### src/rtl/pipe_stage_reg.sv
// Two-entry in-order pipeline stage register (main + skid) with per-lane
// partial loads from a shadow copy, flush, and a saturating stall counter.
module pipe_stage_reg #(
    parameter int DATA_W = 16,
    parameter int NLANES = 4
) (
    input  logic                     clk,
    input  logic                     reset,
    input  logic                     in_valid,
    output logic                     in_ready,
    input  logic [NLANES*DATA_W-1:0] in_data,
    input  logic [NLANES-1:0]        in_lane_load,
    input  logic                     flush,
    output logic                     out_valid,
    input  logic                     out_ready,
    output logic [NLANES*DATA_W-1:0] out_data,
    output logic [1:0]               occupancy,
    output logic [15:0]              stall_count
);

    typedef enum logic [1:0] {
        EMPTY = 2'd0,
        ONE   = 2'd1,
        TWO   = 2'd2
    } state_t;

    state_t                    state_q;
    logic [NLANES*DATA_W-1:0]  main_q;
    logic [NLANES*DATA_W-1:0]  skid_q;
    logic [NLANES*DATA_W-1:0]  shadow_q;
    logic [NLANES*DATA_W-1:0]  entry_d;
    logic [15:0]               stall_q;
    logic                      accept;
    logic                      drain;

    // Handshake flags come only from registered state so in_ready never
    // depends combinationally on out_ready.
    assign occupancy   = state_q;
    assign in_ready    = (state_q != TWO);
    assign out_valid   = (state_q != EMPTY);
    assign out_data    = main_q;
    assign stall_count = stall_q;

    assign accept = in_valid && in_ready && !flush;
    assign drain  = out_valid && out_ready && !flush;

    // Lanes not loaded this accept keep the value of the last accepted entry.
    always_comb begin
        entry_d = shadow_q;
        for (int i = 0; i < NLANES; i++) begin
            if (in_lane_load[i]) begin
                entry_d[i*DATA_W +: DATA_W] = in_data[i*DATA_W +: DATA_W];
            end
        end
    end

    always_ff @(posedge clk) begin
        if (reset) begin
            state_q  <= EMPTY;
            main_q   <= '0;
            skid_q   <= '0;
            shadow_q <= '0;
            stall_q  <= '0;
        end else if (flush) begin
            state_q <= EMPTY;
        end else begin
            if (accept) begin
                shadow_q <= entry_d;
            end
            if (out_valid && !out_ready && stall_q != 16'hFFFF) begin
                stall_q <= stall_q + 16'd1;
            end
            case (state_q)
                EMPTY: begin
                    if (accept) begin
                        main_q  <= entry_d;
                        state_q <= ONE;
                    end
                end
                ONE: begin
                    if (accept && drain) begin
                        main_q <= entry_d;
                    end else if (accept) begin
                        skid_q  <= entry_d;
                        state_q <= TWO;
                    end else if (drain) begin
                        state_q <= EMPTY;
                    end
                end
                TWO: begin
                    if (drain) begin
                        main_q  <= skid_q;
                        state_q <= ONE;
                    end
                end
                default: state_q <= EMPTY;
            endcase
        end
    end

endmodule

### config.mk
export PLATFORM = ihp-sg13g2
export DESIGN_NAME = pipe_stage_reg
export DESIGN_NICKNAME = d
export VERILOG_FILES = /design/src/rtl/pipe_stage_reg.sv
export SDC_FILE = /design/constraint.sdc
export NUM_CORES = 1
export LEC_CHECK = 0
export BUFFER_PORTS_ARGS = -buffer_cell sg13g2_buf_2
export CORE_MARGIN = 24
export CORE_UTILIZATION = 58
export CTS_CLUSTER_DIAMETER = 120
export DETAILED_ROUTE_END_ITERATION = 10
export PLACE_DENSITY = 0.82
export SLEW_MARGIN = 20
export SYNTH_ARGS = -nofsm -noshare
export SYNTH_HDL_FRONTEND = slang
export SYNTH_SLANG_ARGS = --single-unit
### constraint.sdc
create_clock -name clk -period 1.2 [get_ports clk]
set_input_delay 0.18 -clock clk [delete_from_list [all_inputs] [get_ports clk]]
set_output_delay 0.18 -clock clk [all_outputs]
set_load 0.01 [all_outputs]
# Yosys cells after proc, flatten, opt, wreduce, memory -nomap -nowiden
# Index checks and enable logic that the tools add are counted.
dict set report word_totals {
  ff_bits 210
  inputBits 73
  out_inout_bits 84
  word_cells 49
}
dict set report op_classes {
  n_addsub 1
  eq_ne 9
  n_mux 14
  n_bitwise 2
  reduce_logical 18
}
# operator n
set ops {}
lappend ops {{64-bit 2-to-1 mux} 3}
lappend ops {{64-bit case mux with 3 select lines} 1}
lappend ops {{16-bit 2-to-1 mux} 4}
lappend ops {{16-bit by 1-bit adder with 16-bit output, second input constant} 1}
lappend ops {{16-bit != test, second input constant} 1}
lappend ops {{2-bit 2-to-1 mux} 5}
lappend ops {{2-bit != test, second input constant} 5}
lappend ops {{4-bit AND reduction} 2}
lappend ops {{1-bit logical AND} 7}
lappend ops {{2-bit case mux with 3 select lines} 1}
lappend ops {{5-bit AND reduction} 1}
lappend ops {{2-bit AND reduction} 2}
lappend ops {{3-bit != test, second input constant} 1}
lappend ops {{3-bit nonzero test} 1}
lappend ops {{2-bit by 1-bit == test with 1-bit output, second input constant} 1}
lappend ops {{2-bit == test, second input constant} 1}
lappend ops {{1-bit logical NOT} 2}
lappend ops {{2-bit logical NOT} 1}
lappend ops {{1-bit NOT} 2}
lappend ops {{2-bit nonzero test} 1}
lappend ops {{2-bit OR reduction} 1}

# Logic depth before layout (Yosys ltp)
# Gate-level depths: netlist (run 1).
dict set report depth {
  word_depth 7
  ltp_mapped 8
  ltp_nobuf 4
}

# Least setup slack after synthesis (run 1)
# No wires, ideal clock.
dict set report synth_path {
  kind {flip-flop to flip-flop}
  startpoint {register stall_q[1] (netlist: stall_count[1])}
  endpoint {register stall_q[13] (netlist: stall_count[13])}
  setup_ns 0.138
  t_arrival_ns 0.976
  t_required_ns 1.062
  setup_slack_ns 0.086
  stages_incl_launch_ff 7
  n_path_buf 2
  period_less_slack_ns 1.114
  cell_sequence {dfrbpq_1 and4_1 buf_8 nand4_1 buf_4 or4_1 a221oi_1}
}
dict set report synth_via {
  elab_chain_cells 3
  word_cells_on_any_way 4
  classes_between {add/sub (1); eq/ne (1); reduce/logical (2)}
}
# element line
set synth_rtl {}
lappend synth_rtl {{start, declared} 32} ;# logic [15:0] stall_q;
lappend synth_rtl {{start signal, assigned} 71} ;# stall_q <= stall_q + 16'd1;
lappend synth_rtl {{parallel branches: the longest is 3 deep, another holds 16-bit by 1-bit adder with 16-bit output} --}
# Parallel ways; which one is timed is not known.
# A chain may end at the register's enable or synchronous reset.

# Worst setup path in the final report (run 1)
dict set report layout_path {
  startpoint {register state_q[1] (netlist: occupancy[1])}
  endpoint {register main_q[32] (netlist: out_data[32])}
}
dict set report layout_via {
  elab_chain_cells 6
  word_cells_on_any_way 16
  classes_between {eq/ne (6); mux (1); reduce/logical (9)}
}
# element line
set layout_rtl {}
lappend layout_rtl {{start, declared} 27} ;# state_t state_q;
lappend layout_rtl {{start signal, assigned} 59} ;# state_q <= EMPTY;
lappend layout_rtl {{start signal, assigned} 65} ;# state_q <= EMPTY;
lappend layout_rtl {{start signal, assigned} 77} ;# state_q <= ONE;
lappend layout_rtl {{2-bit != test / 2-bit nonzero test (equally long branches)} {39, 40}}
lappend layout_rtl {{1-bit logical AND (on tied branches) (2 in series)} {44, 45}}
lappend layout_rtl {{1-bit logical AND} 81} ;# if (accept && drain) begin
lappend layout_rtl {{2-bit != test (no line)} --}
lappend layout_rtl {{5-bit AND reduction (no line)} --}
lappend layout_rtl {{end signal, assigned} 76} ;# main_q <= entry_d;
lappend layout_rtl {{end signal, assigned} 82} ;# main_q <= entry_d;
lappend layout_rtl {{end signal, assigned} 92} ;# main_q <= skid_q;
lappend layout_rtl {{end, declared} 28} ;# logic [NLANES*DATA_W-1:0] main_q;
# Parallel ways exist; a longest one is shown, timed or not.

==> results of run 1 <==
worst paths after layout:
kind	start	to	slack [ns]	depth (start not counted)
hold / removal	out_ready	occupancy[1]$_SDFFE_PP0P_	0.09	2
setup / recovery	occupancy[1]$_SDFFE_PP0P_	out_data[32]$_SDFFE_PP0P_	-0.01	9
hold reg to reg	out_data[58]$_SDFFE_PP0P_	out_data[58]$_SDFFE_PP0P_	0.30	2
setup reg to reg	occupancy[1]$_SDFFE_PP0P_	out_data[32]$_SDFFE_PP0P_	-0.01	9
synthesized netlist by cell type:
library cell | n | area, µm²
or4_1 | 1 | 14.5
a21oi_2 | 1 | 14.5
buf_1 | 34 | 247
a22oi_1 | 1 | 10.8
and4_1 | 3 | 43.5
nand2b_1 | 2 | 18.1
nor2_2 | 2 | 21.8
a221oi_1 | 4 | 58.1
nand2_2 | 1 | 10.9
buf_4 | 38 | 552
o21ai_1 | 68 | 617
tiehi | 1 | 7.26
mux2_1 | 135 | 2450
nand4_1 | 5 | 54.4
a21oi_1 | 75 | 680
nand3b_1 | 1 | 12.7
nor4_2 | 3 | 65.3
nor3_2 | 2 | 32.7
nand2b_2 | 1 | 14.5
and2_1 | 5 | 45.4
buf_8 | 12 | 283
nor2b_1 | 9 | 81.6
or2_1 | 1 | 9.07
nand2_1 | 8 | 58.1
and3_1 | 1 | 12.7
nor3_1 | 134 | 1220
nor4_1 | 3 | 32.7
dfrbpq_1 | 210 | 10300
buf_2 | 24 | 218
nor2_1 | 266 | 1930
nand3_1 | 69 | 626
inv_1 | 9 | 49.0
sequential cells by signal (all words and copies together), names as in the netlist:
| name | count |
|---|---|
| out_data | 64 |
| shadow_q | 64 |
| skid_q | 64 |
| stall_count | 16 |
| occupancy | 2 |
cells in the final DEF, fill, tap and decap left out, drive strengths merged, types with 3 or more instances in the layout:
cell type,netlist,layout
a221oi,4,4
inv,9,9
and2,5,5
nor3,136,136
and4,3,3
dfrbpq,210,210
nand4,5,5
nor2,268,268
nand2,9,9
o21ai,68,68
a21oi,76,76
nor4,6,6
nand3,69,69
mux2,135,135
tiehi,1,210
buf,108,403
nand2b,3,3
nor2b,9,9
what timing repair did:
item	4_1_cts	5_1_grt
endpoints found under the hold margin	0	0
setup buffers	0	32
pin swaps	0	24
resized for setup	4	31
setup endpoints to repair	39	120
power by group through the flow:
stage	Clock, mW	Combinational [mW]	Sequential, mW
floorplan	0	0.812	9.95
global placement	0	1.19	9.96
detailed placement	0	1.22	9.97
CTS	5.84	1.23	9.89
global route	6.08	1.44	9.90
finish	5.79	1.31	9.89
final cells by class:
| cell class | instances | area [µm²] |
|---|---|---|
| Sequential cell | 210 | 10300 |
| Fill cell | 1425 | 8390 |
| Multi-Input combinational cell | 801 | 8150 |
| Timing Repair Buffer | 369 | 3600 |
| Tie cell | 210 | 1520 |
| Clock buffer | 34 | 1430 |
| Inverter | 9 | 49.0 |
per-layer routing:
| metal | vias to the layer above | share of wire [%] | GRT usage (%) |
|---|---|---|---|
| Metal1 | 4859 | - | - |
| Metal4 | 0 | 3.3 | 0 |
| Metal2 | 4257 | 55 | 24.9 |
| Metal3 | 227 | 42 | 14.6 |
| Metal5 | - | 0 | 0 |
worst register-to-register path, stage by stage, from the launching register on:
cell      delay (ns)
dfrbpq_2        0.20
buf_2           0.09
nor2b_2         0.09
a22oi_1         0.10
buf_2           0.12
buf_8           0.09
buf_8           0.09
buf_8           0.08
o21ai_1         0.10
a21oi_1         0.11
cell families (layout without fill, tap and decap cells):
kind of cell    Yosys count  count (layout)  synth area share [%]
compound gates          149             149                  6.98
simple gates            517             517                  21.7
flops                   210             210                  52.0
other cells               1             210                0.0367
mux                     135             135                  12.4
buf+inv                 117             412                  6.82
==> impl_summary.log, run 1 <==
INFO  metric p_sw = 2.80 mW
INFO  metric holdCritPathClass = in2reg
INFO  metric route.final.wire_length = 40600 µm
INFO  metric antenna_cells = 0
INFO  metric max-clock-path-buffers = 3
INFO  metric intPower = 14.2 mW
INFO  metric arrival = 1.37 ns
INFO  metric vdd_drop_max = 15400 µV
INFO  metric insertion_delay = 0.30 ns
INFO  metric outcome = finished, violations left
INFO  metric ioPinCount = 157
INFO  metric die_height = 233 µm
INFO  metric ctsHoldBuffers = 0
INFO  metric ys.warnings.count = 1
INFO  metric path_common_cell = buf_8
INFO  metric post-dp-hpwl = 31100 µm
INFO  metric max_cap_viol_count = 0
INFO  metric post-route-drc-count = 0
INFO  metric layout.core_utilization = 74.9%
INFO  metric dieArea = 54100 µm²
INFO  metric taps = 0
INFO  metric worst_setup_hold_path_clk_slew = 0.03 ns
INFO  metric wl_metal2 = 22200 µm
INFO  metric numCtsBuffers = 32
INFO  metric grt_pass1_wl = 62300 µm
INFO  metric wire_per_inst = 24.9 µm
INFO  metric clock.fmax = 826 MHz
INFO  metric grt_pass1_vias = 9353
INFO  metric layoutNonFillerInstCount = 1633
INFO  metric post_dp_cell_area = 23100 µm²
INFO  metric crit_slowest_cell = dfrbpq_2
INFO  metric tightest_slew = 0.205 ns
INFO  metric final.setup.tns = -0.0113 ns
INFO  metric post_route_cells_drive_above_1_share = 17.6%
INFO  metric gp_congestion = 0.534
INFO  metric die_width = 233 µm
INFO  metric reported_leakage_power = 699 nW
INFO  metric violations = negative setup slack
INFO  metric net_total_in_the_final_layout = 1706
INFO  metric route.antenna.remaining_nets = 0
INFO  metric timing.clock.skew = 0.00566 ns
INFO  metric detailroute.via_count = 9343
INFO  metric cts.root.buffer_cell = buf_8
INFO  metric number_of_antenna_violations_at_the_first_check_in_global_routing = 0
INFO  metric postSynthAreaPerCell = 17.5 µm²
INFO  metric avgViaCountPerCell = 5.72
INFO  metric fin_crit_sh = 101%
INFO  metric clockPowerShare = 34.1%
INFO  metric timing_max_transition_violations_final = 0
INFO  metric sequentialPowerShare = 58.2%
INFO  metric netlist-cell-type-count = 32
INFO  metric max-slew-margin-rel = 91.8%
INFO  metric critical_path_class = reg2reg
INFO  metric crit_path_end_kind = register
INFO  metric placement.setup.worst_slack = -0.0631 ns
INFO  metric dr_iter_0_viols = 455
INFO  metric synth.cell_area = 19800 µm²
INFO  metric final_design_area_no_fill = 25000 µm²
INFO  metric placed_cells = 1568
INFO  metric critical_path_required = 1.36 ns
INFO  metric globalRoute.totalOverflow = 0
INFO  metric cts_tree = built
INFO  metric tritoncts_num_sinks = 210
INFO  metric htree_num_levels = 2
INFO  metric final_setup_violating_endpoints = 1
INFO  metric grt_use_total = 9.58%
INFO  metric final_hold_slack = 0.0876 ns
INFO  metric synthesized_instance_count = 1129
INFO  metric power.density_cell_area = 678 nW/µm²
INFO  metric post-route-worst-setup-slack = -0.0113 ns
INFO  metric period_needed = 1.21 ns
INFO  metric core.rowCount = 48
INFO  metric critical_path_buf_inv_count = 5
INFO  metric combPwrFrac = 7.7%
INFO  metric critical_path.cell_chain = buf_2, nor2b_2, a22oi_1, buf_2, buf_8, buf_8, buf_8, o21ai_1, a21oi_1
INFO  metric rsz0062_at_grt = yes
INFO  metric initial_core_util = 59.1%
INFO  metric synth-seq-area-share = 52.0%
INFO  metric cp_top_family = buffers and inverters
INFO  metric wl_metal4 = 1320 µm
INFO  metric slowest_delay = 0.20 ns
INFO  metric report.power.total = 17.0 mW
INFO  metric first_pass_iters = 5
INFO  metric switching_share = 16.5%
INFO  metric cp_max_fo = 8
INFO  metric core_region_area = 33400 µm²
INFO  metric area_growth = 26.7%
INFO  metric number_of_flip_flops_and_latches_in_the_synthesized_netlist = 210
INFO  metric hold_viol = 0
INFO  metric grt_start_max_net_pins = 9
INFO  metric cp-start-kind = register
INFO  metric io_buffer_count = 156
INFO  metric dr_wl_metal3 = 17100 µm
INFO  metric max_fanout_violation_count = 0
(Power assumes the default switching activity.)
==> run 2, diff against run 1 <==
Clock period 1.2 ns to 1.32 ns, I/O delays scaled along.
==> run 2 against run 1 <==
  * The run now ends clean
  * Die area unchanged
  * Global-route usage increased by 0.051 points
  * First-iteration DRC count up 12%
  * Critical path depth shrank 1
  * Critical endpoint is now out_data[53]$_SDFFE_PP0P_
  * Highest routed layer unchanged
==> impl_summary.log, run 2 (synthesis gave the netlist of run 1 again) <==
INFO  metric dr_iter_0_viols = 510
INFO  metric switching_share = 16.4%
INFO  metric core.rowCount = 48
INFO  metric gp_congestion = 0.531
INFO  metric route.final.wire_length = 40200 µm
INFO  metric path_common_cell = buf_1
INFO  metric fin_crit_sh = 95.0%
INFO  metric arrival = 1.43 ns
INFO  metric min_delay_path_depth = 2
INFO  metric grt_pass1_wl = 62500 µm
INFO  metric grt_start_max_net_pins = 9
INFO  metric dieArea = 54100 µm²
INFO  metric core_region_area = 33400 µm²
INFO  metric cp-start-kind = register
INFO  metric post-dp-hpwl = 31500 µm
INFO  metric final_common_cell = nor2_1
INFO  metric post-route-worst-setup-slack = 0.0658 ns
INFO  metric wl_metal4 = 1270 µm
INFO  metric tightest_slew = 0.210 ns
INFO  metric insertion_delay = 0.30 ns
INFO  metric max_cap_viol_count = 0
INFO  metric placed_cells = 1558
INFO  metric vdd_drop_max = 9530 µV
INFO  metric taps = 0
INFO  metric sequentialPowerShare = 58.5%
INFO  metric wire_per_inst = 25.1 µm
INFO  metric timing_max_transition_violations_final = 0
INFO  metric max_fanout_violation_count = 0
INFO  metric holdCritPathClass = in2reg
INFO  metric route.antenna.remaining_nets = 0
INFO  metric ioPinCount = 157
INFO  metric globalRoute.totalOverflow = 0
INFO  metric worst_setup_hold_path_clk_slew = 0.03 ns
INFO  metric avgViaCountPerCell = 5.68
INFO  metric htree_num_levels = 2
INFO  metric clockPowerShare = 34.2%
INFO  metric final_hold_slack = 0.100 ns
INFO  metric detailroute.via_count = 9084
INFO  metric post-route-drc-count = 0
INFO  metric p_sw = 2.53 mW
INFO  metric clock.fmax = 797 MHz
INFO  metric dr_wl_metal3 = 16900 µm
INFO  metric critical_path_class = reg2reg
INFO  metric area_growth = 23.8%
INFO  metric slowest_delay = 0.21 ns
INFO  metric antenna_cells = 0
INFO  metric cts_tree = built
INFO  metric net_total_in_the_final_layout = 1673
INFO  metric combPwrFrac = 7.3%
INFO  metric ctsHoldBuffers = 0
INFO  metric path_depth = 8
INFO  metric final_setup_violating_endpoints = 0
INFO  metric placement.setup.worst_slack = -0.231 ns
INFO  metric most-common-layout-cells = nor2_1, tiehi, dfrbpq_1, buf_2, mux2_1
INFO  metric max-slew-margin-rel = 91.6%
INFO  metric io_buffer_count = 156
INFO  metric ff_to_ff_start = occupancy[1]$_SDFFE_PP0P_
INFO  metric tritoncts_num_sinks = 210
INFO  metric reported_leakage_power = 708 nW
INFO  metric cp_top_family = buffers and inverters
INFO  metric cp_max_fo = 8
INFO  metric hold_viol = 0
INFO  metric timing.clock.skew = 0.00695 ns
INFO  metric die_width = 233 µm
INFO  metric critical_path_required = 1.49 ns
INFO  metric worstSetupStartpoint = occupancy[1]$_SDFFE_PP0P_
INFO  metric worst_hold_startpoint = out_ready
INFO  metric layoutNonFillerInstCount = 1600
INFO  metric max-clock-path-buffers = 3
INFO  metric cts.root.buffer_cell = buf_8
INFO  metric die_height = 233 µm
INFO  metric critical_path_buf_inv_count = 4
INFO  metric worst-r2r-cell-count = 8
INFO  metric grt_pass1_vias = 9344
INFO  metric period_needed = 1.25 ns
INFO  metric outcome = finished, final reports clean
INFO  metric initial_core_util = 59.1%
INFO  metric intPower = 12.9 mW
INFO  metric number_of_antenna_violations_at_the_first_check_in_global_routing = 0
INFO  metric wl_metal2 = 22100 µm
INFO  metric power.density_cell_area = 628 nW/µm²
INFO  metric numCtsBuffers = 32
INFO  metric crit_path_end_kind = register
INFO  metric first_pass_iters = 5
INFO  metric post_route_cells_drive_above_1_share = 16.1%
INFO  metric critical_path.cell_chain = buf_2, nor2b_1, a22oi_1, buf_1, buf_8, buf_1, o21ai_1, a21oi_2
INFO  metric crit_slowest_cell = dfrbpq_2
INFO  metric rsz0062_at_grt = yes
INFO  metric grt_use_total = 9.63%
-- run 2: layer usage --
metal   global-route usage [%]  vias up  share of wire (%)
Metal1                       -     4784                  -
Metal2                    24.8     4116                 55
Metal3                    14.6      184                 42
Metal4                   0.241        0                3.1
Metal5                       0        -                  0
-- run 2: final timing paths --
| kind | slack, ns | endpoint |
|---|---|---|
| worst min-delay path | 0.10 | occupancy[1]$_SDFFE_PP0P_ |
| worst max register to register | 0.07 | out_data[53]$_SDFFE_PP0P_ |
| worst max-delay path | 0.07 | out_data[53]$_SDFFE_PP0P_ |
| worst min register to register | 0.30 | out_data[61]$_SDFFE_PP0P_ |
-- run 2: power groups by stage --
stage / Clock [mW] / Sequential, mW / Combinational, mW
2_1_floorplan: 0 / 9.05 / 0.738
3_3_place_gp: 0 / 9.05 / 1.05
3_5_place_dp: 0 / 9.06 / 1.09
4_1_cts: 5.31 / 8.99 / 1.10
5_1_grt: 5.53 / 9.00 / 1.24
6_report: 5.26 / 8.99 / 1.12
-- run 2: final cells by class --
class	instances	area [µm²]
Fill cell	1529	8970
Clock buffer	34	1430
Tie cell	210	1520
Inverter	9	49.0
Timing Repair Buffer	336	3040
Sequential cell	210	10300
Multi-Input combinational cell	801	8140
-- run 2: through the flow --
stage / instance area, µm² / util [%] / total power, mW / setup TNS, ns
after floorplan: 21300 / - / 9.79 / 0
final: 24500 / 73.2 / 15.4 / 0
after global placement: 22900 / 68.5 / 10.1 / 0
after CTS: 24400 / 72.9 / 15.4 / 0
after global routing: 24500 / 73.2 / 15.8 / -0.0262
after detailed placement: 22900 / 68.5 / 10.1 / -1.43
-- run 2: timing repair --
| item | in CTS | in global routing |
|---|---|---|
| pin swaps | 1 | 4 |
| resized for setup | 5 | 13 |
| setup buffers | 3 | 6 |
| endpoints found under the setup margin | 10 | 19 |
==> run 3, diff against run 2 <==
Settings changed: BUFFER_PORTS_ARGS -buffer_cell sg13g2_buf_2 to unset, CORE_UTILIZATION 58 to 63, DONT_BUFFER_PORTS set to 1, PLACE_DENSITY 0.82 to 0.83.
==> run 3 against run 2 <==
  * The run now ends with negative hold slack unresolved
  * Critical path depth fell by 1
  * Count of clock-buffer cells in the layout did not move
  * Core utilization barely moved
  * Cell count fell by 13%
  * Via count fell by 8.9%
  * Maximum frequency rose by 0.38%
  * Worst hold slack got worse by 0.12 ns
  * Setup slack improved by 0.0048 ns
  * Routed wire length fell by 6.0%
  * Largest cell class unchanged
  * Highest routed layer is now Metal5
==> impl_summary.log, run 3 (synthesis gave the netlist of run 1 again) <==
INFO  metric outcome = finished, violations left
INFO  metric violations = negative hold slack
INFO  metric detailroute.via_count = 8271
INFO  metric timing.clock.skew = 0.0100 ns
INFO  metric p_sw = 2.38 mW
INFO  metric min_delay_path_depth = 1
INFO  metric taps = 0
INFO  metric reported_leakage_power = 650 nW
INFO  metric max-slew-margin-rel = 91.5%
INFO  metric max-clock-path-buffers = 3
INFO  metric critical_path.cell_chain = buf_1, nand3b_1, o21ai_1, buf_2, buf_1, nand3_1, a21oi_1
INFO  metric area_growth = 14.0%
INFO  metric critical_path_required = 1.49 ns
INFO  metric holdPathEnd = out_data[2]$_SDFFE_PP0P_
INFO  metric most-common-layout-cells = nor2_1, tiehi, dfrbpq_1, mux2_1, nor3_1
INFO  metric first_pass_iters = 4
INFO  metric crit_slowest_cell = dfrbpq_1
INFO  metric combPwrFrac = 5.3%
INFO  metric worst_setup_hold_path_clk_slew = 0.03 ns
INFO  metric cp_max_fo = 7
INFO  metric antenna_cells = 0
INFO  metric number_of_antenna_violations_at_the_first_check_in_global_routing = 0
INFO  metric core.rowCount = 46
INFO  metric post-route-worst-setup-slack = 0.0706 ns
INFO  metric post_dp_cell_area = 21000 µm²
INFO  metric fin_crit_sh = 94.7%
INFO  metric gp_congestion = 0.532
INFO  metric holdCritPathClass = in2reg
INFO  metric final_hold_slack = -0.0194 ns
INFO  metric cts.root.buffer_cell = buf_8
INFO  metric timing_max_transition_violations_final = 0
INFO  metric core_region_area = 30800 µm²
INFO  metric placement.setup.worst_slack = 0.0509 ns
INFO  metric cts_tree = built
INFO  metric post-dp-hpwl = 28400 µm
INFO  metric report.power.total = 15.1 mW
INFO  metric critical_path_class = reg2reg
INFO  metric die_height = 225 µm
INFO  metric clock.fmax = 800 MHz
INFO  metric max_fanout_violation_count = 0
INFO  metric numCtsBuffers = 32
INFO  metric final_design_area_no_fill = 22500 µm²
INFO  metric globalRoute.totalOverflow = 0
INFO  metric io_buffer_count = 0
INFO  metric dr_iter_0_viols = 440
INFO  metric cp_top_family = buffers and inverters
INFO  metric post_route_cells_drive_above_1_share = 5.84%
INFO  metric path_common_cell = buf_1
INFO  metric hold_viol = 11
INFO  metric clockPowerShare = 34.9%
INFO  metric htree_num_levels = 2
INFO  metric worstReg2RegEnd = out_data[2]$_SDFFE_PP0P_
INFO  metric final.setup.tns = 0 ns
INFO  metric sequentialPowerShare = 59.8%
INFO  metric tritoncts_num_sinks = 210
INFO  metric crit_path_end_kind = register
INFO  metric worst-r2r-setup-slack = 0.07 ns
INFO  metric cp-start-kind = register
INFO  metric final_setup_violating_endpoints = 0
INFO  metric grt_pass1_wl = 58300 µm
INFO  metric insertion_delay = 0.30 ns
INFO  metric switching_share = 15.7%
INFO  metric die_width = 225 µm
INFO  metric ioPinCount = 157
INFO  metric tightest_slew = 0.213 ns
INFO  metric grt_use_total = 9.66%
INFO  metric worst_hold_startpoint = reset
INFO  metric critical_path_buf_inv_count = 3
INFO  metric grt_pass1_vias = 8374
INFO  metric vdd_drop_max = 8900 µV
INFO  metric max_cap_viol_count = 0
INFO  metric worst-r2r-cell-count = 7
INFO  metric wire_per_inst = 27.3 µm
INFO  metric ff_to_ff_start = occupancy[1]$_SDFFE_PP0P_
INFO  metric slowest_delay = 0.23 ns
INFO  metric period_needed = 1.25 ns
INFO  metric intPower = 12.7 mW
INFO  metric dieArea = 50700 µm²
INFO  metric final_common_cell = nor2_1
INFO  metric power.density_cell_area = 670 nW/µm²
INFO  metric net_total_in_the_final_layout = 1459
INFO  metric avgViaCountPerCell = 5.97
INFO  metric post-route-drc-count = 0
INFO  metric arrival = 1.42 ns
INFO  metric route.final.wire_length = 37800 µm
INFO  metric grt_start_max_net_pins = 218
INFO  metric route.antenna.remaining_nets = 0
INFO  metric initial_core_util = 64.2%
run 3: routing by layer:
metal	track usage, %	wire [µm]
Metal2	25.1	20800
Metal3	14.5	16100
Metal4	0.112	863
Metal5	0	6
run 3: power by group through the flow:
stage	Clock, mW	Sequential (mW)	Combinational (mW)
after floorplan	0	9.05	0.738
after global placement	0	9.08	0.747
after global routing	5.51	9.04	0.900
after detailed placement	0	9.10	0.771
after CTS	5.30	9.02	0.782
final	5.27	9.02	0.807
run 3: what timing repair did:
action | CTS | global route
hold buffers | 1 | 1
endpoints found under the hold margin | 1 | 1
setup buffers | 1 | 3
resized for setup | 1 | 9
pin swaps | 0 | 2
setup endpoints to repair | 1 | 57
run 3: worst max-delay path by stage:
stage / cells past startpoint / end / from
2_1_floorplan: 6 / stall_count[13]$_SDFFE_PP0P_ / stall_count[1]$_SDFFE_PP0P_
3_3_place_gp: 6 / out_data[58]$_SDFFE_PP0P_ / occupancy[0]$_SDFFE_PP0P_
3_5_place_dp: 7 / out_data[1]$_SDFFE_PP0P_ / occupancy[1]$_SDFFE_PP0P_
4_1_cts: 7 / out_data[1]$_SDFFE_PP0P_ / occupancy[1]$_SDFFE_PP0P_
5_1_grt: 8 / out_data[23]$_SDFFE_PP0P_ / occupancy[1]$_SDFFE_PP0P_
6_report: 7 / out_data[2]$_SDFFE_PP0P_ / occupancy[1]$_SDFFE_PP0P_
run 3: layout make-up:
| cell class | instances | area, µm² |
|---|---|---|
| Clock buffer | 34 | 1430 |
| Fill cell | 1333 | 8250 |
| Inverter | 9 | 49.0 |
| Multi-Input combinational cell | 801 | 8130 |
| Sequential cell | 210 | 10300 |
| Tie cell | 210 | 1520 |
| Timing Repair Buffer | 122 | 1120 |
run 3: stage by stage:
stage,utilization [%],instances
floorplan,-,1338
global route,73.2,1386
finish,73.2,1386
CTS,73.0,1382
global placement,68.2,1346
detailed placement,68.2,1346
